Note: the PDK is modified. The flow below ran on IHP SG13G2 with a modified .lib file, in which the cells' delays, pin capacitances and power were randomly rescaled. The results are therefore not those of the original IHP SG13G2. The other PDK files (.lef, .gds, wire RC) are unchanged.

`src/rtl/traffic_light_pkg.sv`:
```
// traffic_light_pkg
// Shared definitions for the traffic light controller and its safety monitor:
// one-hot light encodings, the monitor's fault codes and a helper that checks
// a light value for a legal encoding.
package traffic_light_pkg;

  typedef logic [2:0] light_t;

  localparam light_t LIGHT_RED    = 3'b100;
  localparam light_t LIGHT_YELLOW = 3'b010;
  localparam light_t LIGHT_GREEN  = 3'b001;

  // Lower value = higher priority when several faults coincide
  localparam logic [2:0] FLT_NONE         = 3'd0;
  localparam logic [2:0] FLT_CONFLICT     = 3'd1;
  localparam logic [2:0] FLT_INVALID      = 3'd2;
  localparam logic [2:0] FLT_ILLEGAL      = 3'd3;
  localparam logic [2:0] FLT_SHORT_GREEN  = 3'd4;
  localparam logic [2:0] FLT_SHORT_YELLOW = 3'd5;
  localparam logic [2:0] FLT_WATCHDOG     = 3'd6;

  function automatic logic light_is_valid(input light_t light);
    return (light == LIGHT_RED) || (light == LIGHT_YELLOW) || (light == LIGHT_GREEN);
  endfunction

endpackage

```
`src/rtl/light_phase_checker.sv`:
```
// light_phase_checker
// Per-direction phase checker. Tracks how many samples the current light value
// has been held and judges the cur/prev pair of one direction.
// Ports:
//   i_clk, i_rst     clock, synchronous active-high reset
//   i_cur, i_prev    current and previous registered light samples
//   o_valid          i_cur is a legal one-hot encoding
//   o_illegal        change other than R->G, G->Y, Y->R (both samples valid)
//   o_short_green    G->Y taken before MIN_GREEN samples of green
//   o_short_yellow   Y->R taken before MIN_YELLOW samples of yellow
module light_phase_checker
  import traffic_light_pkg::*;
#(
  parameter int                CNT_W      = 16,
  parameter logic [CNT_W-1:0]  MIN_GREEN  = 16'd1000,
  parameter logic [CNT_W-1:0]  MIN_YELLOW = 16'd100
) (
  input  logic   i_clk,
  input  logic   i_rst,
  input  light_t i_cur,
  input  light_t i_prev,
  output logic   o_valid,
  output logic   o_illegal,
  output logic   o_short_green,
  output logic   o_short_yellow
);

  localparam logic [CNT_W-1:0] DWELL_ONE = {{(CNT_W-1){1'b0}}, 1'b1};

  logic [CNT_W-1:0] r_dwell;
  logic             w_both_valid;
  logic             w_changed;
  logic             w_r2g;
  logic             w_g2y;
  logic             w_y2r;

  // Dwell counter: samples the value in prev has been held when the change
  // reaches cur, so the count seen at a transition is the old phase length.
  always_ff @(posedge i_clk) begin
    if (i_rst) begin
      r_dwell <= DWELL_ONE;
    end else if (i_cur != i_prev) begin
      r_dwell <= DWELL_ONE;
    end else if (r_dwell != {CNT_W{1'b1}}) begin
      r_dwell <= r_dwell + DWELL_ONE;
    end else begin
      r_dwell <= r_dwell;
    end
  end

  // Transition legality and minimum-phase checks
  always_comb begin
    w_both_valid = light_is_valid(i_cur) && light_is_valid(i_prev);
    w_changed    = (i_cur != i_prev);
    w_r2g        = (i_prev == LIGHT_RED)    && (i_cur == LIGHT_GREEN);
    w_g2y        = (i_prev == LIGHT_GREEN)  && (i_cur == LIGHT_YELLOW);
    w_y2r        = (i_prev == LIGHT_YELLOW) && (i_cur == LIGHT_RED);

    o_valid        = light_is_valid(i_cur);
    o_illegal      = w_both_valid && w_changed && !(w_r2g || w_g2y || w_y2r);
    o_short_green  = w_both_valid && w_g2y && (r_dwell < MIN_GREEN);
    o_short_yellow = w_both_valid && w_y2r && (r_dwell < MIN_YELLOW);
  end

endmodule

```
`src/rtl/traffic_light_monitor.sv`:
```
// traffic_light_monitor
// Independent safety monitor for the traffic light controller outputs.
// Ports:
//   clk, rst        clock, synchronous active-high reset
//   clr_fault       clears the latched fault (a fault detected the same cycle wins)
//   ns_light        observed NS light (100 red, 010 yellow, 001 green)
//   ew_light        observed EW light, same encoding
//   fault           sticky fault flag
//   fault_code      code of the first fault since the last clear
//   conflict        per-cycle flag: both directions non-red
//   cycle_count     NS red-to-green transitions, wrapping
module traffic_light_monitor
  import traffic_light_pkg::*;
#(
  parameter int                CNT_W      = 16,
  parameter logic [CNT_W-1:0]  MIN_GREEN  = 16'd1000,
  parameter logic [CNT_W-1:0]  MIN_YELLOW = 16'd100,
  parameter logic [CNT_W-1:0]  MAX_STABLE = 16'd60000
) (
  input  logic       clk,
  input  logic       rst,
  input  logic       clr_fault,
  input  logic [2:0] ns_light,
  input  logic [2:0] ew_light,
  output logic       fault,
  output logic [2:0] fault_code,
  output logic       conflict,
  output logic [7:0] cycle_count
);

  light_t           r_cur_ns;
  light_t           r_prev_ns;
  light_t           r_cur_ew;
  light_t           r_prev_ew;
  logic [CNT_W-1:0] r_wdog;
  logic             r_fault;
  logic [2:0]       r_fault_code;
  logic             r_conflict;
  logic [7:0]       r_cycle_count;

  logic       w_ns_valid, w_ns_illegal, w_ns_short_g, w_ns_short_y;
  logic       w_ew_valid, w_ew_illegal, w_ew_short_g, w_ew_short_y;
  logic       w_conflict;
  logic       w_ns_r2g;
  logic [2:0] w_code;

  light_phase_checker #(
    .CNT_W(CNT_W), .MIN_GREEN(MIN_GREEN), .MIN_YELLOW(MIN_YELLOW)
  ) u_ns_chk (
    .i_clk(clk), .i_rst(rst), .i_cur(r_cur_ns), .i_prev(r_prev_ns),
    .o_valid(w_ns_valid), .o_illegal(w_ns_illegal),
    .o_short_green(w_ns_short_g), .o_short_yellow(w_ns_short_y)
  );

  light_phase_checker #(
    .CNT_W(CNT_W), .MIN_GREEN(MIN_GREEN), .MIN_YELLOW(MIN_YELLOW)
  ) u_ew_chk (
    .i_clk(clk), .i_rst(rst), .i_cur(r_cur_ew), .i_prev(r_prev_ew),
    .o_valid(w_ew_valid), .o_illegal(w_ew_illegal),
    .o_short_green(w_ew_short_g), .o_short_yellow(w_ew_short_y)
  );

  // Sample and history registers; reset to red/red so the first R->G is legal
  always_ff @(posedge clk) begin
    if (rst) begin
      r_cur_ns  <= LIGHT_RED;
      r_prev_ns <= LIGHT_RED;
      r_cur_ew  <= LIGHT_RED;
      r_prev_ew <= LIGHT_RED;
    end else begin
      r_cur_ns  <= ns_light;
      r_prev_ns <= r_cur_ns;
      r_cur_ew  <= ew_light;
      r_prev_ew <= r_cur_ew;
    end
  end

  // Watchdog: cycles with no change on either bus, saturating at the limit
  always_ff @(posedge clk) begin
    if (rst) begin
      r_wdog <= '0;
    end else if ((r_cur_ns != r_prev_ns) || (r_cur_ew != r_prev_ew)) begin
      r_wdog <= '0;
    end else if (r_wdog != MAX_STABLE) begin
      r_wdog <= r_wdog + {{(CNT_W-1){1'b0}}, 1'b1};
    end else begin
      r_wdog <= r_wdog;
    end
  end

  // Fault detection with fixed priority (lowest code wins)
  always_comb begin
    // Any non-red value counts, including invalid encodings
    w_conflict = (r_cur_ns != LIGHT_RED) && (r_cur_ew != LIGHT_RED);
    w_ns_r2g   = (r_prev_ns == LIGHT_RED) && (r_cur_ns == LIGHT_GREEN);
    if (w_conflict) begin
      w_code = FLT_CONFLICT;
    end else if (!w_ns_valid || !w_ew_valid) begin
      w_code = FLT_INVALID;
    end else if (w_ns_illegal || w_ew_illegal) begin
      w_code = FLT_ILLEGAL;
    end else if (w_ns_short_g || w_ew_short_g) begin
      w_code = FLT_SHORT_GREEN;
    end else if (w_ns_short_y || w_ew_short_y) begin
      w_code = FLT_SHORT_YELLOW;
    end else if (r_wdog == MAX_STABLE) begin
      w_code = FLT_WATCHDOG;
    end else begin
      w_code = FLT_NONE;
    end
  end

  // Fault latch, conflict flag and NS cycle counter
  always_ff @(posedge clk) begin
    if (rst) begin
      r_fault       <= 1'b0;
      r_fault_code  <= FLT_NONE;
      r_conflict    <= 1'b0;
      r_cycle_count <= 8'd0;
    end else begin
      // A new detection overrides a simultaneous clear
      if ((w_code != FLT_NONE) && (!r_fault || clr_fault)) begin
        r_fault      <= 1'b1;
        r_fault_code <= w_code;
      end else if (clr_fault) begin
        r_fault      <= 1'b0;
        r_fault_code <= FLT_NONE;
      end else begin
        r_fault      <= r_fault;
        r_fault_code <= r_fault_code;
      end
      r_conflict <= w_conflict;
      if (w_ns_r2g) begin
        r_cycle_count <= r_cycle_count + 8'd1;
      end else begin
        r_cycle_count <= r_cycle_count;
      end
    end
  end

  assign fault       = r_fault;
  assign fault_code  = r_fault_code;
  assign conflict    = r_conflict;
  assign cycle_count = r_cycle_count;

endmodule

```
`config.mk`:
```
export PLATFORM = ihp-sg13g2
export DESIGN_NAME = traffic_light_monitor
export DESIGN_NICKNAME = d
export VERILOG_FILES = /design/src/rtl/traffic_light_pkg.sv /design/src/rtl/light_phase_checker.sv /design/src/rtl/traffic_light_monitor.sv
export SDC_FILE = /design/constraint.sdc
export NUM_CORES = 1
export LEC_CHECK = 0
export ABC_AREA = 1
export BUFFER_PORTS_ARGS = -buffer_cell sg13g2_buf_4
export CAP_MARGIN = 40
export CORE_UTILIZATION = 54
export CTS_CLUSTER_DIAMETER = 200
export DETAILED_ROUTE_END_ITERATION = 12
export GPL_TIMING_DRIVEN = 0
export LIB_FILES = /design/modified/sg13g2_stdcell_typ_1p20V_25C.lib
export PLACE_DENSITY = 0.77
export SLEW_MARGIN = 20
export SYNTH_ARGS = -nofsm -noshare
export SYNTH_HDL_FRONTEND = slang
export SYNTH_SLANG_ARGS = --single-unit
```
`constraint.sdc`:
```
create_clock -name clk -period 1.9 [get_ports clk]
set_input_delay 0.38 -clock clk [delete_from_list [all_inputs] [get_ports clk]]
set_output_delay 0.38 -clock clk [all_outputs]
set_load 0.05 [all_outputs]
```
`ihp-sg13g2_excerpts/config.mk`:
```
# From ihp-sg13g2/config.mk (excerpt)
# A value set with ?= is a default, which the design's own settings replace.
export DONT_USE_CELLS += \
sg13g2_lgcp_1 \
sg13g2_sighold \
sg13g2_slgcp_1 \
sg13g2_dfrbp_2
export IO_PLACER_V ?= Metal2
export IO_PLACER_H ?= Metal3
export MIN_ROUTING_LAYER    ?= Metal2
export MAX_ROUTING_LAYER    ?= Metal5
```
`ihp-sg13g2_excerpts/tech.lef`:
```
# From ihp-sg13g2/lef/sg13g2_tech.lef (excerpt)
LAYER Metal1
  TYPE ROUTING ;
  DIRECTION HORIZONTAL ;
  PITCH 0.42 ;
  WIDTH 0.16 ;
END Metal1
LAYER Metal2
  TYPE ROUTING ;
  DIRECTION VERTICAL ;
  PITCH 0.48 ;
  WIDTH 0.20 ;
END Metal2
LAYER Metal3
  TYPE ROUTING ;
  DIRECTION HORIZONTAL ;
  PITCH 0.42 ;
  WIDTH 0.20 ;
END Metal3
LAYER Metal4
  TYPE ROUTING ;
  DIRECTION VERTICAL ;
  PITCH 0.48 ;
  WIDTH 0.20 ;
END Metal4
LAYER Metal5
  TYPE ROUTING ;
  DIRECTION HORIZONTAL ;
  PITCH 0.42 ;
  WIDTH 0.20 ;
END Metal5
# From ihp-sg13g2/lef/sg13g2_stdcell.lef (excerpt)
SITE CoreSite
  CLASS CORE ;
  SIZE 0.48 BY 3.78 ;
END CoreSite
```
`ihp-sg13g2_excerpts/setRC.tcl`:
```
# From ihp-sg13g2/setRC.tcl (excerpt)
# kohm/um and pF/um, for estimates until the routed wires are extracted.
set_layer_rc -layer Metal2 -resistance 2.53519E-03 -capacitance 1.69121E-04
set_layer_rc -layer Metal3 -resistance 1.54329E-03 -capacitance 1.82832E-04
set_layer_rc -layer Metal4 -resistance 6.31424E-04 -capacitance 1.66454E-04
set_layer_rc -layer Metal5 -resistance 6.84051E-04 -capacitance 8.57431E-05
set_wire_rc -signal -resistance 2.07259E-03 -capacitance 1.73072E-04
set_wire_rc -clock -resistance 2.48603E-03 -capacitance 1.44812E-04
```
`ihp-sg13g2_excerpts/modified/cells.lib`:
```
/* Modified .lib (not the original IHP SG13G2 values) */
/* An excerpt, not the whole library; the values are the modified ones that the flow read. It holds,
   for a selection of cell families, the type with the most total area after synthesis (run 1). It
   also covers part of the worst setup path after synthesis (run 1). Delay tables are given for some
   arcs of that path, cut to the rows and columns near its slews and loads. The other tables are
   samples, cut to their first index points. Other cells, attributes and tables are omitted. */
/* /design/modified/sg13g2_stdcell_typ_1p20V_25C.lib (modified) */
library (sg13g2_stdcell_typ_1p20V_25C) {
  delay_model : table_lookup;
  capacitive_load_unit (1,pf);
  leakage_power_unit : "1pW";
  time_unit : "1ns";
  voltage_unit : "1V";
  nom_voltage : 1.2;
  power_lut_template (POWER_7x7ds1) {
    variable_1 : input_transition_time;
    variable_2 : total_output_net_capacitance;
  }
  lu_table_template (TIMING_DELAY_7x7ds1) {
    variable_1 : input_net_transition;
    variable_2 : total_output_net_capacitance;
  }
  power_lut_template (passive_POWER_7x1ds1) {
    variable_1 : input_transition_time;
  }
  cell (sg13g2_a21oi_1) {
    area : 9.072;
    cell_leakage_power : 98.4502;
    pin (Y) {
      direction : "output";
      function : "!((A1*A2)+B1)";
      max_capacitance : 0.3;
    }
    pin (A1) {
      direction : "input";
      capacitance : 0.00388796;
    }
    pin (A2) {
      direction : "input";
      capacitance : 0.00393384;
    }
    pin (B1) {
      direction : "input";
      capacitance : 0.00371299;
    }
  }
  cell (sg13g2_a21oi_2) {
    area : 14.5152;
    pin (Y) {
      direction : "output";
      function : "!((A1*A2)+B1)";
      max_capacitance : 0.6;
      timing () {
        related_pin : "A1";
        timing_sense : negative_unate;
        timing_type : combinational;
        cell_rise (TIMING_DELAY_7x7ds1) {
          index_1 ("0.0186, 0.0966, 0.174");
          index_2 ("0.001, 0.0468, 0.078");
          values ( \
            "0.0725716, 0.303484, 0.457303", \
            "0.114406, 0.358518, 0.51312", \
            "0.136407, 0.404636, 0.561182" \
          );
        }
      }
    }
    pin (A1) {
      direction : "input";
      capacitance : 0.00749882;
    }
    pin (A2) {
      direction : "input";
      capacitance : 0.00784356;
    }
    pin (B1) {
      direction : "input";
      capacitance : 0.00727574;
    }
  }
  cell (sg13g2_and2_1) {
    area : 9.072;
    cell_leakage_power : 71.5572;
    pin (X) {
      direction : "output";
      function : "(A*B)";
      max_capacitance : 0.3;
    }
    pin (A) {
      direction : "input";
      capacitance : 0.00302565;
    }
    pin (B) {
      direction : "input";
      capacitance : 0.00301798;
    }
  }
  cell (sg13g2_and2_2) {
    area : 10.8864;
    pin (X) {
      direction : "output";
      function : "(A*B)";
      max_capacitance : 0.6;
      timing () {
        related_pin : "A";
        timing_sense : positive_unate;
        timing_type : combinational;
        cell_rise (TIMING_DELAY_7x7ds1) {
          index_1 ("0.0186, 0.0966");
          index_2 ("0.001, 0.0468");
          values ( \
            "0.0919304, 0.179096", \
            "0.132655, 0.220763" \
          );
        }
      }
    }
    pin (A) {
      direction : "input";
      capacitance : 0.00302098;
    }
    pin (B) {
      direction : "input";
      capacitance : 0.00303833;
    }
  }
  cell (sg13g2_buf_1) {
    area : 7.2576;
    cell_leakage_power : 48.5395;
    pin (X) {
      direction : "output";
      function : "A";
      max_capacitance : 0.3;
    }
    pin (A) {
      direction : "input";
      capacitance : 0.00205968;
    }
  }
  cell (sg13g2_buf_8) {
    area : 23.5872;
    pin (X) {
      direction : "output";
      function : "A";
      max_capacitance : 2.4;
      timing () {
        related_pin : "A";
        timing_sense : positive_unate;
        timing_type : combinational;
        cell_fall (TIMING_DELAY_7x7ds1) {
          index_1 ("0.0186, 0.0966, 0.174, 0.3294");
          index_2 ("0.001, 0.1872, 0.312");
          values ( \
            "0.095822, 0.195448, 0.249739", \
            "0.152301, 0.253766, 0.308148", \
            "0.189904, 0.294658, 0.349063", \
            "0.244224, 0.356408, 0.410905" \
          );
        }
      }
    }
    pin (A) {
      direction : "input";
      capacitance : 0.00779486;
    }
  }
  cell (sg13g2_dfrbpq_1) {
    area : 48.9888;
    cell_leakage_power : 229.732;
    pin (Q) {
      direction : "output";
      function : "IQ";
      max_capacitance : 0.3;
      timing () {
        related_pin : "CLK";
        timing_sense : non_unate;
        timing_type : rising_edge;
        cell_rise (TIMING_DELAY_7x7ds1) {
          index_1 ("0.0186, 0.0966, 0.174");
          index_2 ("0.001, 0.0234, 0.039");
          values ( \
            "0.162564, 0.230418, 0.275467", \
            "0.201638, 0.27009, 0.315259", \
            "0.228334, 0.29666, 0.341818" \
          );
        }
      }
    }
    pin (CLK) {
      direction : "input";
      capacitance : 0.00274198;
      internal_power () {
        rise_power (passive_POWER_7x1ds1) {
          index_1 ("0.0186, 0.0966");
          values ( \
            "0.00729089, 0.00703593" \
          );
        }
      }
    }
    pin (D) {
      direction : "input";
      capacitance : 0.00140542;
    }
    pin (RESET_B) {
      direction : "input";
      capacitance : 0.00503579;
    }
    ff (IQ,IQN) {
      clear : "RESET_B'";
      clocked_on : "CLK";
      next_state : "D";
    }
  }
  cell (sg13g2_inv_1) {
    area : 5.4432;
    cell_leakage_power : 29.6115;
    pin (Y) {
      direction : "output";
      function : "!(A)";
      max_capacitance : 0.3;
      timing () {
        related_pin : "A";
        timing_sense : negative_unate;
        timing_type : combinational;
        cell_rise (TIMING_DELAY_7x7ds1) {
          index_1 ("0.0186, 0.0966, 0.174");
          index_2 ("0.001, 0.0234");
          values ( \
            "0.0310527, 0.128194", \
            "0.0601484, 0.192342", \
            "0.0746835, 0.243155" \
          );
        }
      }
      internal_power () {
        related_pin : "A";
        rise_power (POWER_7x7ds1) {
          index_1 ("0.0186, 0.0966, 0.174");
          index_2 ("0.001, 0.0234, 0.039");
          values ( \
            "0.0012147, 0.00156202, 0.00155725", \
            "0.00121434, 0.00136868, 0.00143001", \
            "0.00136112, 0.00132412, 0.00136117" \
          );
        }
      }
    }
    pin (A) {
      direction : "input";
      capacitance : 0.00312552;
    }
  }
  cell (sg13g2_nand2_1) {
    area : 7.2576;
    cell_leakage_power : 64.184;
    pin (Y) {
      direction : "output";
      function : "!(A*B)";
      max_capacitance : 0.3;
    }
    pin (A) {
      direction : "input";
      capacitance : 0.0040403;
    }
    pin (B) {
      direction : "input";
      capacitance : 0.00416937;
    }
  }
  cell (sg13g2_nand2_2) {
    area : 10.8864;
    pin (Y) {
      direction : "output";
      function : "!(A*B)";
      max_capacitance : 0.6;
      timing () {
        related_pin : "A";
        timing_sense : negative_unate;
        timing_type : combinational;
        cell_fall (TIMING_DELAY_7x7ds1) {
          index_1 ("0.0186, 0.0966, 0.174");
          index_2 ("0.001, 0.0468");
          values ( \
            "0.0327556, 0.151615", \
            "0.0574238, 0.200464", \
            "0.0713421, 0.242895" \
          );
        }
      }
    }
    pin (A) {
      direction : "input";
      capacitance : 0.00782827;
    }
    pin (B) {
      direction : "input";
      capacitance : 0.00799838;
    }
  }
  cell (sg13g2_nand3_1) {
    area : 9.072;
    pin (Y) {
      direction : "output";
      function : "!(A*B*C)";
      max_capacitance : 0.3;
      timing () {
        related_pin : "A";
        timing_sense : negative_unate;
        timing_type : combinational;
        cell_fall (TIMING_DELAY_7x7ds1) {
          index_1 ("0.0186, 0.0966");
          index_2 ("0.001, 0.0234");
          values ( \
            "0.0518369, 0.212687", \
            "0.0819163, 0.256156" \
          );
        }
      }
    }
    pin (A) {
      direction : "input";
      capacitance : 0.00403168;
    }
    pin (B) {
      direction : "input";
      capacitance : 0.00421329;
    }
    pin (C) {
      direction : "input";
      capacitance : 0.00417084;
    }
  }
  cell (sg13g2_nor2_1) {
    area : 7.2576;
    cell_leakage_power : 38.974;
    pin (Y) {
      direction : "output";
      function : "!(A+B)";
      max_capacitance : 0.3;
      internal_power () {
        related_pin : "B";
        rise_power (POWER_7x7ds1) {
          index_1 ("0.0186, 0.0966, 0.174");
          index_2 ("0.001, 0.0234");
          values ( \
            "0.00150292, 0.00178403", \
            "0.00144679, 0.0016136", \
            "0.00155047, 0.00159872" \
          );
        }
      }
    }
    pin (A) {
      direction : "input";
      capacitance : 0.00279743;
    }
    pin (B) {
      direction : "input";
      capacitance : 0.00268554;
    }
  }
  cell (sg13g2_nor2_2) {
    area : 10.8864;
    pin (Y) {
      direction : "output";
      function : "!(A+B)";
      max_capacitance : 0.3;
      timing () {
        related_pin : "B";
        timing_sense : negative_unate;
        timing_type : combinational;
        cell_rise (TIMING_DELAY_7x7ds1) {
          index_1 ("0.0186, 0.0966, 0.174");
          index_2 ("0.001, 0.0234, 0.039");
          values ( \
            "0.0372731, 0.119181, 0.17397", \
            "0.0619019, 0.15989, 0.21591", \
            "0.0745752, 0.193936, 0.25491" \
          );
        }
      }
    }
    pin (A) {
      direction : "input";
      capacitance : 0.00533905;
    }
    pin (B) {
      direction : "input";
      capacitance : 0.00515597;
    }
  }
  cell (sg13g2_o21ai_1) {
    area : 9.072;
    cell_leakage_power : 92.4472;
    pin (Y) {
      direction : "output";
      function : "!((A1+A2)*B1)";
      max_capacitance : 0.3;
      timing () {
        related_pin : "A1";
        timing_sense : negative_unate;
        timing_type : combinational;
        cell_rise (TIMING_DELAY_7x7ds1) {
          index_1 ("0.0186, 0.0966");
          index_2 ("0.001, 0.0234");
          values ( \
            "0.0721888, 0.241517", \
            "0.102976, 0.276515" \
          );
        }
      }
    }
    pin (A1) {
      direction : "input";
      capacitance : 0.0043493;
    }
    pin (A2) {
      direction : "input";
      capacitance : 0.00430937;
    }
    pin (B1) {
      direction : "input";
      capacitance : 0.00414042;
    }
  }
  cell (sg13g2_tiehi) {
    area : 7.2576;
    cell_leakage_power : 46.4529;
    pin (L_HI) {
      direction : "output";
      function : "1";
    }
  }
  cell (sg13g2_xnor2_1) {
    area : 14.5152;
    cell_leakage_power : 179.186;
    pin (Y) {
      direction : "output";
      function : "!(A^B)";
      max_capacitance : 0.3;
      timing () {
        related_pin : "A";
        timing_sense : non_unate;
        timing_type : combinational;
        cell_rise (TIMING_DELAY_7x7ds1) {
          index_1 ("0.0186, 0.0966");
          index_2 ("0.001, 0.0234");
          values ( \
            "0.0783304, 0.268438", \
            "0.11799, 0.31476" \
          );
        }
      }
    }
    pin (A) {
      direction : "input";
      capacitance : 0.00736454;
    }
    pin (B) {
      direction : "input";
      capacitance : 0.00666569;
    }
  }
}
```
The following results are with the modified .lib, not the original.
# Cells and area after synthesis (run 1), for the excerpt's cell types
# synth_cells_by_type
cell_type	count	area_um2
dfrbpq_1	73	3576.2
nor2_1	88	638.7
inv_1	49	266.7
nand2_1	34	246.8
xnor2_1	16	232.2
a21oi_1	16	145.2
nand3_1	16	145.2
a21oi_2	9	130.6
and2_1	10	90.7
o21ai_1	10	90.7
nor2_2	6	65.3
nand2_2	5	54.4
buf_1	5	36.3
buf_8	1	23.6
and2_2	2	21.8
tiehi	1	7.3
types not in the excerpt (11)	96	929.0
total	437	6700.6

# Cell delays on the worst setup path before layout (run 1)
# Ideal clock, no wire load.
# synth_path_start
path_kind	flip-flop to flip-flop
launch_clock_arrival_ns	0.0000
# synth_path_arcs
cell_type	arc	edge_in_out	input_transition_ns	output_load_pF	cell_delay_ns
dfrbpq_1	CLK->Q	rise->rise	0.0000	0.0197	0.2098
nand2_2	A->Y	rise->fall	0.0926	0.0117	0.0891
nor2_2	B->Y	fall->rise	0.0693	0.0097	0.0892
and2_2	A->X	rise->rise	0.0790	0.0146	0.1497
nand2_2	A->Y	rise->fall	0.0554	0.0143	0.0822
nor2_2	B->Y	fall->rise	0.0722	0.0228	0.1448
nand2_2	A->Y	rise->fall	0.1389	0.0117	0.1020
nor2_2	B->Y	fall->rise	0.0780	0.0097	0.0927
and2_2	A->X	rise->rise	0.0807	0.0146	0.1505
nand3_1	A->Y	rise->fall	0.0554	0.0131	0.1561
nor2_2	B->Y	fall->rise	0.1579	0.0111	0.1240
nand2_2	A->Y	rise->fall	0.1035	0.0272	0.1419
buf_8	A->X	fall->fall	0.1197	0.0721	0.2026
a21oi_2	A1->Y	fall->rise	0.0686	0.0014	0.1014
# synth_capture
arrival_ns	1.8360
required_time_ns	1.7441
slack_ns	-0.0918

The following results are with the modified .lib, not the original.
==> impl_metrics.sql, run 1 <==
INSERT INTO impl_metrics (metric_group, metric, value, unit) VALUES
('logic_synthesis', 'ys_ff_latch', '73', ''),
('detailed_routing', 'wl_per_cell', '18.8', 'um'),
('cells_and_area', 'drive_above_1_share', '22.3', '%'),
('min_path', 'min_path_type', 'input port to register', ''),
('die', 'fp-row-count', '29', ''),
('logic_synthesis', 'synth_cells', '437', ''),
('clocking', 'tritoncts', 'done', ''),
('power_and_ir_drop', 'p_leak', '175', 'nW'),
('timing', 'fin_crit_sh', '101', '%'),
('timing', 'timing_worst_slew_pin_value', '287', 'ps'),
('clocking', 'hold_buffers', '0', ''),
('global_route', 'grt_start_max_net_pins', '17', ''),
('cells_and_area', 'post_layout_nonfiller_instances', '628', ''),
('die', 'die_height', '146', 'um'),
('placement', 'place.gp.congestion', '0.479', ''),
('timing', 'drv_fanout', '1', ''),
('global_route', 'grt_first_pass_wirelength', '18.0', 'mm'),
('cells_and_area', 'area_of_all_sequential_standard_cells', '3600', 'sq um'),
('critical_path', 'path_max_fanout', '6', ''),
('timing', 'rsz0062_at_grt', 'yes', ''),
('die', 'effective_utilization_at_floorplan', '55.1', '%'),
('detailed_routing', 'route.detailed.vias_per_inst', '5.21', ''),
('timing', 'finalSetupViolCount', '2', ''),
('critical_path', 'timing.critical_path.arrival', '2320', 'ps'),
('global_route', 'overflow_left_after_global_routing', '0', ''),
('die', 'dieArea', '21400', 'sq um'),
('timing', 'slew_viol_final', '0', ''),
('status', 'run_status', 'finished with violations', ''),
('clocking', 'clk_latency', '520', 'ps'),
('cells_and_area', 'multiInputGateArea', '3000', 'sq um'),
('die', 'core_area', '12200', 'sq um'),
('timing', 'minimum_clock_period', '1920', 'ps'),
('clocking', 'cts.sink_count', '73', ''),
('power_and_ir_drop', 'power_density', '284', 'nW/um^2'),
('detailed_routing', 'dr.first_iter.drc_count', '194', ''),
('timing', 'fmaxAchievable', '521', 'MHz'),
('placement', 'placed_area', '7580', 'sq um'),
('global_route', 'track_usage', '7.36', '%'),
('detailed_routing', 'detail_route_metal4_wl', '481', 'um'),
('timing', 'final_number_of_hold_violating_endpoints', '0', ''),
('die', 'ios', '22', ''),
('die', 'die_width', '146', 'um'),
('logic_synthesis', 'seq_area_frac_synth', '53.4', '%'),
('cells_and_area', 'layout.core_utilization', '72.8', '%'),
('power_and_ir_drop', 'design_power_total', '2.52', 'mW'),
('timing', 'worst_slew_margin_rel', '88.5', '%'),
('detailed_routing', 'routedLengthmetal2', '6.86', 'mm'),
('timing', 'postLayoutSetupSlackWorst', '-19.8', 'ps'),
('global_route', 'grt_antenna_before_repair', '0', ''),
('detailed_routing', 'wl_metal3', '4.45', 'mm'),
('placement', 'place_inst', '536', ''),
('logic_synthesis', 'synth_area', '6700', 'sq um'),
('logic_synthesis', 'yosysUniqueCellTypes', '27', ''),
('detailed_routing', 'drcViolationCount', '0', ''),
('detailed_routing', 'finalWirelength', '11.8', 'mm'),
('die', 'tapCellCount', '0', ''),
('placement', 'dp_hpwl', '7.70', 'mm'),
('power_and_ir_drop', 'max-vdd-ir-drop', '4260', 'uV'),
('min_path', 'number_of_cells_traversed_by_the_worst_hold_path', '2', ''),
('timing', 'finalClockSkew', '5.57', 'ps'),
('cells_and_area', 'area.growth.synth_to_final', '32.1', '%'),
('critical_path', 'reg2regPathDepth', '13', ''),
('clocking', 'tritoncts.num_buffers', '17', ''),
('placement', 'port_buffers', '21', ''),
('logic_synthesis', 'synth_flop_cell', 'sg13g2_dfrbpq_1', ''),
('detailed_routing', 'vias', '3273', ''),
('clocking', 'clock_tree.htree_level_count', '4', ''),
('critical_path', 'critical_path_capture_point_type', 'register', ''),
('status', 'failed_checks', 'fanout limit, setup timing', ''),
('detailed_routing', 'drt-pass1-iter-count', '4', ''),
('cells_and_area', 'n_antenna_cell', '0', ''),
('critical_path', 'timing_worst_setup_path_type', 'register to register', ''),
('logic_synthesis', 'syn_avg_cell_area', '15.3', 'sq um'),
('critical_path', 'critPathLaunchType', 'register', ''),
('critical_path', 'req_time_crit_path', '2300', 'ps'),
('detailed_routing', 'drt.antenna.violating_nets', '0', ''),
('flow_run', 'drv_cap', '0', ''),
('logic_synthesis', 'synth-warning-count', '1', ''),
('clocking', 'clock_path_buffers', '2', ''),
('cells_and_area', 'fin_area', '8850', 'sq um'),
('cells_and_area', 'finish.net_count', '624', ''),
('cells_and_area', 'fill_cells', '559', ''),
('clocking', 'cts_root_buffer', 'sg13g2_buf_4', ''),
('global_route', 'first_global_vias', '3120', ''),
('timing', 'timing.setup.tns', '-21.8', 'ps'),
('clocking', 'clkTransAtPathRegs', '60', 'ps');
==> final cells by class <==
type / instances / area share (%)
tie cells: 73 / 5.98
clock buffers: 25 / 5.08
inverters: 51 / 3.44
repair buffers: 87 / 9.86
multi-input cells: 306 / 33.9
flip-flops and latches: 73 / 40.6
plain buffers: 6 / 0.676
clock inverters: 7 / 0.430
==> registers in the layout, summed over array words and instances, names as in the netlist, 8 cells and up <==
name	count
r_wdog	16
u_ew_chk.r_dwell	16
u_ns_chk.r_dwell	16
cycle_count	8
==> through the flow <==
step | setup slack [ps] | hold slack (ps)
after floorplan | -59.7 | 295
after global placement | -364 | 309
after detailed placement | -723 | 316
after CTS | 2.71 | 32.8
after global routing | -151 | 7.37
final | -19.8 | 52.6
==> synth_stat cells (all sizes together), types with 5 or more instances <==
| library cell | n | area share (%) |
|---|---|---|
| o21ai | 10 | 1.4 |
| nor2 | 94 | 11 |
| xnor2 | 16 | 3.5 |
| nand2b | 5 | 0.68 |
| nor3 | 53 | 7.4 |
| dfrbpq | 73 | 53 |
| nor2b | 24 | 3.4 |
| buf | 6 | 0.89 |
| nand3 | 16 | 2.2 |
| and2 | 12 | 1.7 |
| a21oi | 25 | 4.1 |
| nand2 | 39 | 4.5 |
| inv | 51 | 4.2 |
==> critical path, cell delays in order, from the launching register on <==
cell and delay (ps):
sg13g2_dfrbpq_2 220, sg13g2_nand2_2 80, sg13g2_nor2_2 110, sg13g2_nand2_2 100, sg13g2_nor3_2 130, sg13g2_nand3_1 230
sg13g2_nor2b_2 130, sg13g2_nand2_2 80, sg13g2_nor2b_2 110, sg13g2_nand2_2 90, sg13g2_nor2_2 140, sg13g2_inv_4 130
sg13g2_a21oi_2 170, sg13g2_nor3_2 60
==> report_power, final <==
part	total [mW]	internal, mW	switching [mW]
registers	1.39	1.38	0.0177
clock network	0.963	0.542	0.420
logic	0.160	0.0498	0.110
==> routing by layer <==
| layer | vias to the layer above | part of all wire [%] | track usage [%] |
|---|---|---|---|
| Metal4 | 0 | 4.1 | 0.259 |
| Metal2 | 1443 | 58 | 20.1 |
| Metal1 | 1751 | - | - |
| Metal5 | - | 0 | 0 |
| Metal3 | 79 | 38 | 10.3 |
==> logic make-up (layout without fill, tap and decap cells) <==
family,count (synthesis),count (layout),synth area share [%]
xor+xnor,20,20,4.33
flops,73,73,53.4
compound gates,35,35,5.47
other cells,1,73,0.108
buf+inv,57,176,5.09
simple gates,251,251,31.6
==> layout by cell type, fill, tap and decap left out <==
master and count:
sg13g2_nor2_1 77, sg13g2_tiehi 73, sg13g2_buf_1 72, sg13g2_dfrbpq_1 62, sg13g2_inv_1 49, sg13g2_nor3_1 41, sg13g2_buf_4 24, sg13g2_nand2_1 23
sg13g2_buf_8 19, sg13g2_nor2_2 17, sg13g2_nand3_1 16, sg13g2_nand2_2 16, sg13g2_xnor2_1 16, sg13g2_nor2b_1 15, sg13g2_a21oi_2 15, sg13g2_nor3_2 12
sg13g2_dfrbpq_2 11, sg13g2_a21oi_1 10, sg13g2_o21ai_1 10, sg13g2_nor2b_2 9, sg13g2_and2_1 8, sg13g2_inv_2 6, sg13g2_nand2b_1 5, sg13g2_and2_2 4
sg13g2_xor2_1 4, sg13g2_inv_4 3, sg13g2_nor4_1 3, sg13g2_nand4_1 2, sg13g2_buf_2 2, sg13g2_nor4_2 1, sg13g2_and3_1 1, sg13g2_nand3b_1 1
sg13g2_buf_16 1
==> worst paths after layout <==
path | from | endpoint | slack, ps
max | u_ew_chk.r_dwell[1]$_SDFFE_PP0P_ | u_ew_chk.r_dwell[1]$_SDFFE_PP0P_ | -20
min | ew_light[0] | r_cur_ew[0]$_SDFF_PP0_ | 50
max reg2reg | u_ew_chk.r_dwell[1]$_SDFFE_PP0P_ | u_ew_chk.r_dwell[1]$_SDFFE_PP0P_ | -20
min reg2reg | r_wdog[11]$_SDFFE_PP0P_ | r_wdog[11]$_SDFFE_PP0P_ | 350
==> repair_timing <==
item                                    in CTS  in global routing
pin swaps                                   14                 28
setup buffers                               29                 33
endpoints found under the setup margin      50                 46
gates resized for setup                     35                 46
Note: power is estimated with default switching activity, not from simulation.
==> inputs of run 2 (changes only) <==
--- a/config.mk
+++ b/config.mk
@@ -14,6 +14,7 @@
 export GPL_TIMING_DRIVEN = 0
 export LIB_FILES = /design/modified/sg13g2_stdcell_typ_1p20V_25C.lib
 export PLACE_DENSITY = 0.77
+export SKIP_LAST_GASP = 1
 export SLEW_MARGIN = 20
 export SYNTH_ARGS = -nofsm -noshare
 export SYNTH_HDL_FRONTEND = slang
The following results are with the modified .lib, not the original.
==> impl_metrics.sql, run 2 (synthesis gave the netlist of run 1 again) <==
INSERT INTO impl_metrics (metric_group, metric, value, unit) VALUES
('die', 'die_height', '146', 'um'),
('detailed_routing', 'dr.first_iter.drc_count', '246', ''),
('global_route', 'overflow_left_after_global_routing', '0', ''),
('global_route', 'track_usage', '7.36', '%'),
('power_and_ir_drop', 'design_power_total', '2.51', 'mW'),
('critical_path', 'path_max_fanout', '6', ''),
('clocking', 'tritoncts', 'done', ''),
('timing', 'worst_slew_margin_rel', '88.6', '%'),
('power_and_ir_drop', 'p_leak', '175', 'nW'),
('global_route', 'grt_first_pass_wirelength', '18.0', 'mm'),
('die', 'fp-row-count', '29', ''),
('cells_and_area', 'area.growth.synth_to_final', '31.9', '%'),
('detailed_routing', 'wl_metal3', '4.42', 'mm'),
('timing', 'rsz0062_at_grt', 'yes', ''),
('cells_and_area', 'post_layout_nonfiller_instances', '628', ''),
('global_route', 'grt_start_max_net_pins', '17', ''),
('cells_and_area', 'reg.largest.list', 'r_wdog x16, u_ew_chk.r_dwell x16, u_ns_chk.r_dwell x16', ''),
('timing', 'drv_fanout', '1', ''),
('cells_and_area', 'layout.cells.most_common', 'sg13g2_nor2_1', ''),
('power_and_ir_drop', 'max-vdd-ir-drop', '4360', 'uV'),
('die', 'die_width', '146', 'um'),
('detailed_routing', 'drcViolationCount', '0', ''),
('timing', 'finalSetupViolCount', '2', ''),
('cells_and_area', 'drive_above_1_share', '21.7', '%'),
('cells_and_area', 'fin_area', '8840', 'sq um'),
('power_and_ir_drop', 'power.switching_fraction', '21.6', '%'),
('cells_and_area', 'finish.net_count', '624', ''),
('placement', 'worst_slack_at_placement', '-723', 'ps'),
('die', 'ios', '22', ''),
('power_and_ir_drop', 'internal_power', '1.97', 'mW'),
('critical_path', 'critPathLaunchType', 'register', ''),
('die', 'effective_utilization_at_floorplan', '55.1', '%'),
('timing', 'fin_hold_ws', '56.6', 'ps'),
('clocking', 'cts.sink_count', '73', ''),
('critical_path', 'timing.critical_path.arrival', '2320', 'ps'),
('detailed_routing', 'drt-pass1-iter-count', '4', ''),
('status', 'run_status', 'finished with violations', ''),
('detailed_routing', 'finalWirelength', '11.7', 'mm'),
('power_and_ir_drop', 'total_switching_power', '0.542', 'mW'),
('clocking', 'clkTransAtPathRegs', '60', 'ps'),
('timing', 'fmaxAchievable', '520', 'MHz'),
('global_route', 'first_global_vias', '3120', ''),
('die', 'dieArea', '21400', 'sq um'),
('power_and_ir_drop', 'seq_power_share', '55.6', '%'),
('power_and_ir_drop', 'pwr-share-comb', '6.3', '%'),
('global_route', 'grt_antenna_before_repair', '0', ''),
('detailed_routing', 'wl_per_cell', '18.6', 'um'),
('power_and_ir_drop', 'power_density', '284', 'nW/um^2'),
('flow_run', 'drv_cap', '0', ''),
('timing', 'final_number_of_hold_violating_endpoints', '0', ''),
('detailed_routing', 'route.detailed.vias_per_inst', '5.19', ''),
('placement', 'place.gp.congestion', '0.479', ''),
('placement', 'dp_hpwl', '7.70', 'mm'),
('clocking', 'cts_root_buffer', 'sg13g2_buf_4', ''),
('detailed_routing', 'drt.antenna.violating_nets', '0', ''),
('timing', 'finalClockSkew', '6.36', 'ps'),
('detailed_routing', 'vias', '3261', ''),
('clocking', 'clock_tree.htree_level_count', '4', ''),
('clocking', 'clock_path_buffers', '2', ''),
('die', 'core_area', '12200', 'sq um'),
('placement', 'placed_area', '7580', 'sq um'),
('timing', 'minimum_clock_period', '1920', 'ps'),
('clocking', 'clk_latency', '520', 'ps'),
('power_and_ir_drop', 'pwr-share-clk', '38.2', '%'),
('placement', 'port_buffers', '21', ''),
('timing', 'slew_viol_final', '0', ''),
('min_path', 'min_path_type', 'input port to register', ''),
('die', 'tapCellCount', '0', ''),
('timing', 'timing_worst_slew_pin_value', '287', 'ps'),
('timing', 'postLayoutSetupSlackWorst', '-22.7', 'ps'),
('timing', 'fin_crit_sh', '101', '%'),
('placement', 'place_inst', '536', ''),
('cells_and_area', 'layout.core_utilization', '72.7', '%'),
('clocking', 'tritoncts.num_buffers', '17', ''),
('cells_and_area', 'mostFrequentLayoutCells', '78 x sg13g2_nor2_1, 73 x sg13g2_buf_1, 73 x sg13g2_tiehi, 62 x sg13g2_dfrbpq_1, 49 x sg13g2_inv_1', ''),
('detailed_routing', 'routedLengthmetal2', '6.78', 'mm'),
('critical_path', 'req_time_crit_path', '2300', 'ps'),
('detailed_routing', 'detail_route_metal4_wl', '482', 'um'),
('critical_path', 'timing_worst_setup_path_type', 'register to register', ''),
('critical_path', 'critical_path_capture_point_type', 'register', ''),
('cells_and_area', 'n_antenna_cell', '0', ''),
('status', 'failed_checks', 'fanout limit, setup timing', ''),
('timing', 'timing.setup.tns', '-27.2', 'ps');
-- run 2: changes by cell type in the layout (fill, tap and decap cells not counted) --
cell            previous run  this run
sg13g2_nor2b_1            15        16
sg13g2_buf_2               2         1
sg13g2_nor3_1             41        42
sg13g2_nor2_1             77        78
sg13g2_buf_1              72        73
sg13g2_nor3_2             12        11
sg13g2_nor2_2             17        16
sg13g2_nor2b_2             9         8
-- run 2: layout make-up --
cell class	count	area (sq um)
tie cells	73	530
multi-input cells	306	2990
flip-flops and latches	73	3600
inverters	51	305
repair buffers	88	878
clock inverters	7	38.1
clock buffers	25	450
plain buffers	5	52.6
fillers	561	3320
-- run 2: repair_timing --
item	CTS	global route
pin swaps	14	29
setup endpoints to repair	50	46
gates resized for setup	34	43
hold buffers	0	0
setup buffers	29	34
-- run 2: worst paths after layout --
kind | start | endpoint | slack, ps | depth (start not counted)
worst max register to register | u_ew_chk.r_dwell[1]$_SDFFE_PP0P_ | u_ew_chk.r_dwell[1]$_SDFFE_PP0P_ | -20 | 13
worst min-delay path | ew_light[0] | r_cur_ew[0]$_SDFF_PP0_ | 60 | 2
worst max-delay path | u_ew_chk.r_dwell[1]$_SDFFE_PP0P_ | u_ew_chk.r_dwell[1]$_SDFFE_PP0P_ | -20 | 13
worst min register to register | r_wdog[9]$_SDFFE_PP0P_ | r_wdog[9]$_SDFFE_PP0P_ | 350 | 2
-- run 2: worst max-delay path, stage by stage, from the launching register on --
cell	delay [ps]
sg13g2_dfrbpq_2	220
sg13g2_nand2_2	80
sg13g2_nor2_2	110
sg13g2_nand2_2	100
sg13g2_nor3_2	130
sg13g2_nand3_1	240
sg13g2_nor2b_2	140
sg13g2_nand2_2	80
sg13g2_nor2b_2	110
sg13g2_nand2_2	90
sg13g2_nor2_2	140
sg13g2_inv_4	130
sg13g2_a21oi_2	180
sg13g2_nor3_2	60
-- run 2: power by group through the flow --
stage	combinational, mW	sequential (mW)	clock [mW]
final	0.157	1.39	0.958
after global routing	0.176	1.39	1.05
after CTS	0.137	1.39	0.983
after detailed placement	0.130	1.41	0
after global placement	0.124	1.41	0
after floorplan	0.0796	1.42	0
-- run 2: layer usage --
metal	track usage, %	share of wire, %	up-vias
Metal3	10.3	38	88
Metal5	0	0.043	-
Metal1	-	-	1750
Metal4	0.259	4.1	2
Metal2	20.1	58	1421
==> inputs of run 3 (changes only) <==
--- a/config.mk
+++ b/config.mk
@@ -14,7 +14,7 @@
 export GPL_TIMING_DRIVEN = 0
 export LIB_FILES = /design/modified/sg13g2_stdcell_typ_1p20V_25C.lib
 export PLACE_DENSITY = 0.77
-export SKIP_LAST_GASP = 1
+export SETUP_SLACK_MARGIN = 0.02
 export SLEW_MARGIN = 20
 export SYNTH_ARGS = -nofsm -noshare
 export SYNTH_HDL_FRONTEND = slang
The following results are with the modified .lib, not the original.
==> impl_metrics.sql, run 3 (synthesis gave the netlist of run 1 again) <==
INSERT INTO impl_metrics (metric_group, metric, value, unit) VALUES
('clocking', 'tritoncts', 'done', ''),
('min_path', 'number_of_cells_traversed_by_the_worst_hold_path', '2', ''),
('die', 'ios', '22', ''),
('critical_path', 'timing_worst_setup_path_type', 'register to register', ''),
('cells_and_area', 'post_layout_nonfiller_instances', '629', ''),
('critical_path', 'rrSetupSlack', '-20', 'ps'),
('cells_and_area', 'mostFrequentLayoutCells', '79 x sg13g2_nor2_1, 73 x sg13g2_tiehi, 72 x sg13g2_buf_1, 62 x sg13g2_dfrbpq_1, 50 x sg13g2_inv_1', ''),
('clocking', 'clock_path_buffers', '2', ''),
('critical_path', 'critical_path_capture_point_type', 'register', ''),
('power_and_ir_drop', 'p_leak', '175', 'nW'),
('cells_and_area', 'finish.net_count', '625', ''),
('placement', 'worst_slack_at_placement', '-723', 'ps'),
('timing', 'minimum_clock_period', '1920', 'ps'),
('timing', 'fin_hold_ws', '54.8', 'ps'),
('placement', 'placed_area', '7580', 'sq um'),
('global_route', 'grt_antenna_before_repair', '0', ''),
('timing', 'slew_viol_final', '0', ''),
('timing', 'finalSetupViolCount', '1', ''),
('critical_path', 'crit_path_cell_trace', 'nand2_2 > nor2_2 > nand2_2 > nor3_2 > nand3_1 > nor2b_2 > nand2_2 > nor2b_2 > nand2_2 > nor2_2 > inv_4 > a21oi_2 > nor3_2', ''),
('clocking', 'clkTransAtPathRegs', '60', 'ps'),
('die', 'die_width', '146', 'um'),
('min_path', 'worst_hold_path_startpoint', 'ew_light[1]', ''),
('timing', 'final_number_of_hold_violating_endpoints', '0', ''),
('cells_and_area', 'fin_area', '8840', 'sq um'),
('timing', 'fin_crit_sh', '101', '%'),
('power_and_ir_drop', 'total_switching_power', '0.547', 'mW'),
('cells_and_area', 'fill_cells', '561', ''),
('status', 'run_status', 'finished with violations', ''),
('critical_path', 'cell_with_the_biggest_individual_delay_on_the_critical_path', 'sg13g2_nand3_1', ''),
('clocking', 'cts_root_buffer', 'sg13g2_buf_4', ''),
('placement', 'place.gp.congestion', '0.479', ''),
('cells_and_area', 'layout.core_utilization', '72.7', '%'),
('cells_and_area', 'n_antenna_cell', '0', ''),
('timing', 'drv_fanout', '1', ''),
('critical_path', 'r2r-end', 'u_ew_chk.r_dwell[1]$_SDFFE_PP0P_', ''),
('detailed_routing', 'wl_metal3', '4.43', 'mm'),
('critical_path', 'critPathLaunchType', 'register', ''),
('placement', 'dp_hpwl', '7.70', 'mm'),
('power_and_ir_drop', 'pwr-share-comb', '6.3', '%'),
('flow_run', 'drv_cap', '0', ''),
('detailed_routing', 'route.detailed.vias_per_inst', '5.20', ''),
('critical_path', 'worst_path_largest_cell_delay', '240', 'ps'),
('detailed_routing', 'drt.antenna.violating_nets', '0', ''),
('timing', 'worst_slew_margin_rel', '87.6', '%'),
('critical_path', 'path_max_fanout', '6', ''),
('clocking', 'clk_latency', '520', 'ps'),
('min_path', 'min_path_type', 'input port to register', ''),
('global_route', 'overflow_left_after_global_routing', '0', ''),
('detailed_routing', 'vias', '3270', ''),
('timing', 'rsz0062_at_grt', 'yes', ''),
('timing', 'postLayoutSetupSlackWorst', '-18.1', 'ps'),
('cells_and_area', 'reg.largest.list', 'r_wdog x16, u_ew_chk.r_dwell x16, u_ns_chk.r_dwell x16', ''),
('timing', 'finalClockSkew', '5.05', 'ps'),
('timing', 'timing_worst_slew_pin_value', '310', 'ps'),
('detailed_routing', 'detail_route_metal4_wl', '435', 'um'),
('detailed_routing', 'wl_per_cell', '18.8', 'um'),
('cells_and_area', 'area.growth.synth_to_final', '32.0', '%'),
('die', 'tapCellCount', '0', ''),
('cells_and_area', 'layout.cells.most_common', 'sg13g2_nor2_1', ''),
('die', 'fp-row-count', '29', ''),
('clocking', 'clock_tree.htree_level_count', '4', ''),
('detailed_routing', 'routedLengthmetal2', '6.98', 'mm'),
('critical_path', 'timing.critical_path.arrival', '2310', 'ps'),
('placement', 'place_inst', '536', ''),
('critical_path', 'req_time_crit_path', '2300', 'ps'),
('timing', 'timing.setup.tns', '-18.1', 'ps'),
('power_and_ir_drop', 'power.switching_fraction', '21.7', '%'),
('die', 'core_area', '12200', 'sq um'),
('min_path', 'holdPathEnd', 'r_cur_ew[1]$_SDFF_PP0_', ''),
('detailed_routing', 'drcViolationCount', '0', ''),
('detailed_routing', 'drt-pass1-iter-count', '4', ''),
('status', 'failed_checks', 'fanout limit, setup timing', ''),
('power_and_ir_drop', 'pwr-share-clk', '38.2', '%'),
('die', 'dieArea', '21400', 'sq um'),
('detailed_routing', 'dr.first_iter.drc_count', '225', ''),
('power_and_ir_drop', 'max-vdd-ir-drop', '4270', 'uV'),
('global_route', 'grt_start_max_net_pins', '17', ''),
('critical_path', 'reg2regPathDepth', '13', ''),
('placement', 'port_buffers', '21', ''),
('die', 'die_height', '146', 'um'),
('power_and_ir_drop', 'design_power_total', '2.51', 'mW'),
('global_route', 'first_global_vias', '3131', ''),
('die', 'effective_utilization_at_floorplan', '55.1', '%'),
('global_route', 'track_usage', '7.42', '%'),
('critical_path', 'cp_common_cell', 'sg13g2_nand2_2', ''),
('power_and_ir_drop', 'power_density', '284', 'nW/um^2'),
('clocking', 'cts.sink_count', '73', ''),
('critical_path', 'r2r-start', 'u_ew_chk.r_dwell[0]$_SDFFE_PP1P_', ''),
('cells_and_area', 'drive_above_1_share', '21.9', '%'),
('global_route', 'grt_first_pass_wirelength', '18.1', 'mm'),
('timing', 'fmaxAchievable', '521', 'MHz'),
('power_and_ir_drop', 'seq_power_share', '55.5', '%'),
('detailed_routing', 'finalWirelength', '11.8', 'mm'),
('power_and_ir_drop', 'internal_power', '1.97', 'mW'),
('clocking', 'tritoncts.num_buffers', '17', '');
[run 3: cell type report]
type,instances,area [sq um],share of cell area [%]
buffer,6,59.9,0.677
inverter,51,303,3.43
tie,73,530,5.99
clock buffer,25,450,5.09
sequential,73,3600,40.7
clock inverter,7,38.1,0.431
timing repair buffer,88,873,9.87
multi-input combinational,306,2990,33.8
[run 3: worst max-delay path: cells and delay by family (launching register included)]
family	cells	cell delay, ps
compound gates	1	170
buf+inv	1	130
flops	1	210
simple gates	11	1300
[run 3: power by group through the flow]
stage               clock network (mW)  logic (mW)  registers (mW)
finish                           0.961       0.159            1.39
detailed placement                   0       0.130            1.41
global route                      1.05       0.178            1.39
floorplan                            0      0.0796            1.42
CTS                              0.983       0.138            1.39
global placement                     0       0.124            1.41
[run 3: how the worst max path moves through the flow]
stage / slack [ps] / endpoint / start
final: -20 / u_ew_chk.r_dwell[1]$_SDFFE_PP0P_ / u_ew_chk.r_dwell[0]$_SDFFE_PP1P_
after global routing: -140 / u_ew_chk.r_dwell[1]$_SDFFE_PP0P_ / u_ew_chk.r_dwell[0]$_SDFFE_PP1P_
after CTS: 20 / u_ew_chk.r_dwell[11]$_SDFFE_PP0P_ / u_ew_chk.r_dwell[2]$_SDFFE_PP0P_
after detailed placement: -720 / u_ns_chk.r_dwell[9]$_SDFFE_PP0P_ / u_ns_chk.r_dwell[0]$_SDFFE_PP1P_
after global placement: -360 / r_wdog[13]$_SDFFE_PP0P_ / r_cur_ns[1]$_SDFF_PP0_
after floorplan: -60 / u_ns_chk.r_dwell[10]$_SDFFE_PP0P_ / u_ns_chk.r_dwell[0]$_SDFFE_PP1P_
[run 3: layer usage]
layer / vias to the layer above / GRT usage, % / share of wire, %
Metal5: - / 0 / 0
Metal4: 0 / 0.259 / 3.7
Metal3: 89 / 10.3 / 37
Metal2: 1430 / 20.4 / 59
Metal1: 1751 / - / -
[run 3: what timing repair did]
item                                    in CTS  in global routing
setup buffers                               31                 32
resized for setup                           34                 43
endpoints found under the setup margin      50                 46
pin swaps                                   15                 27
hold buffers                                 0                  0
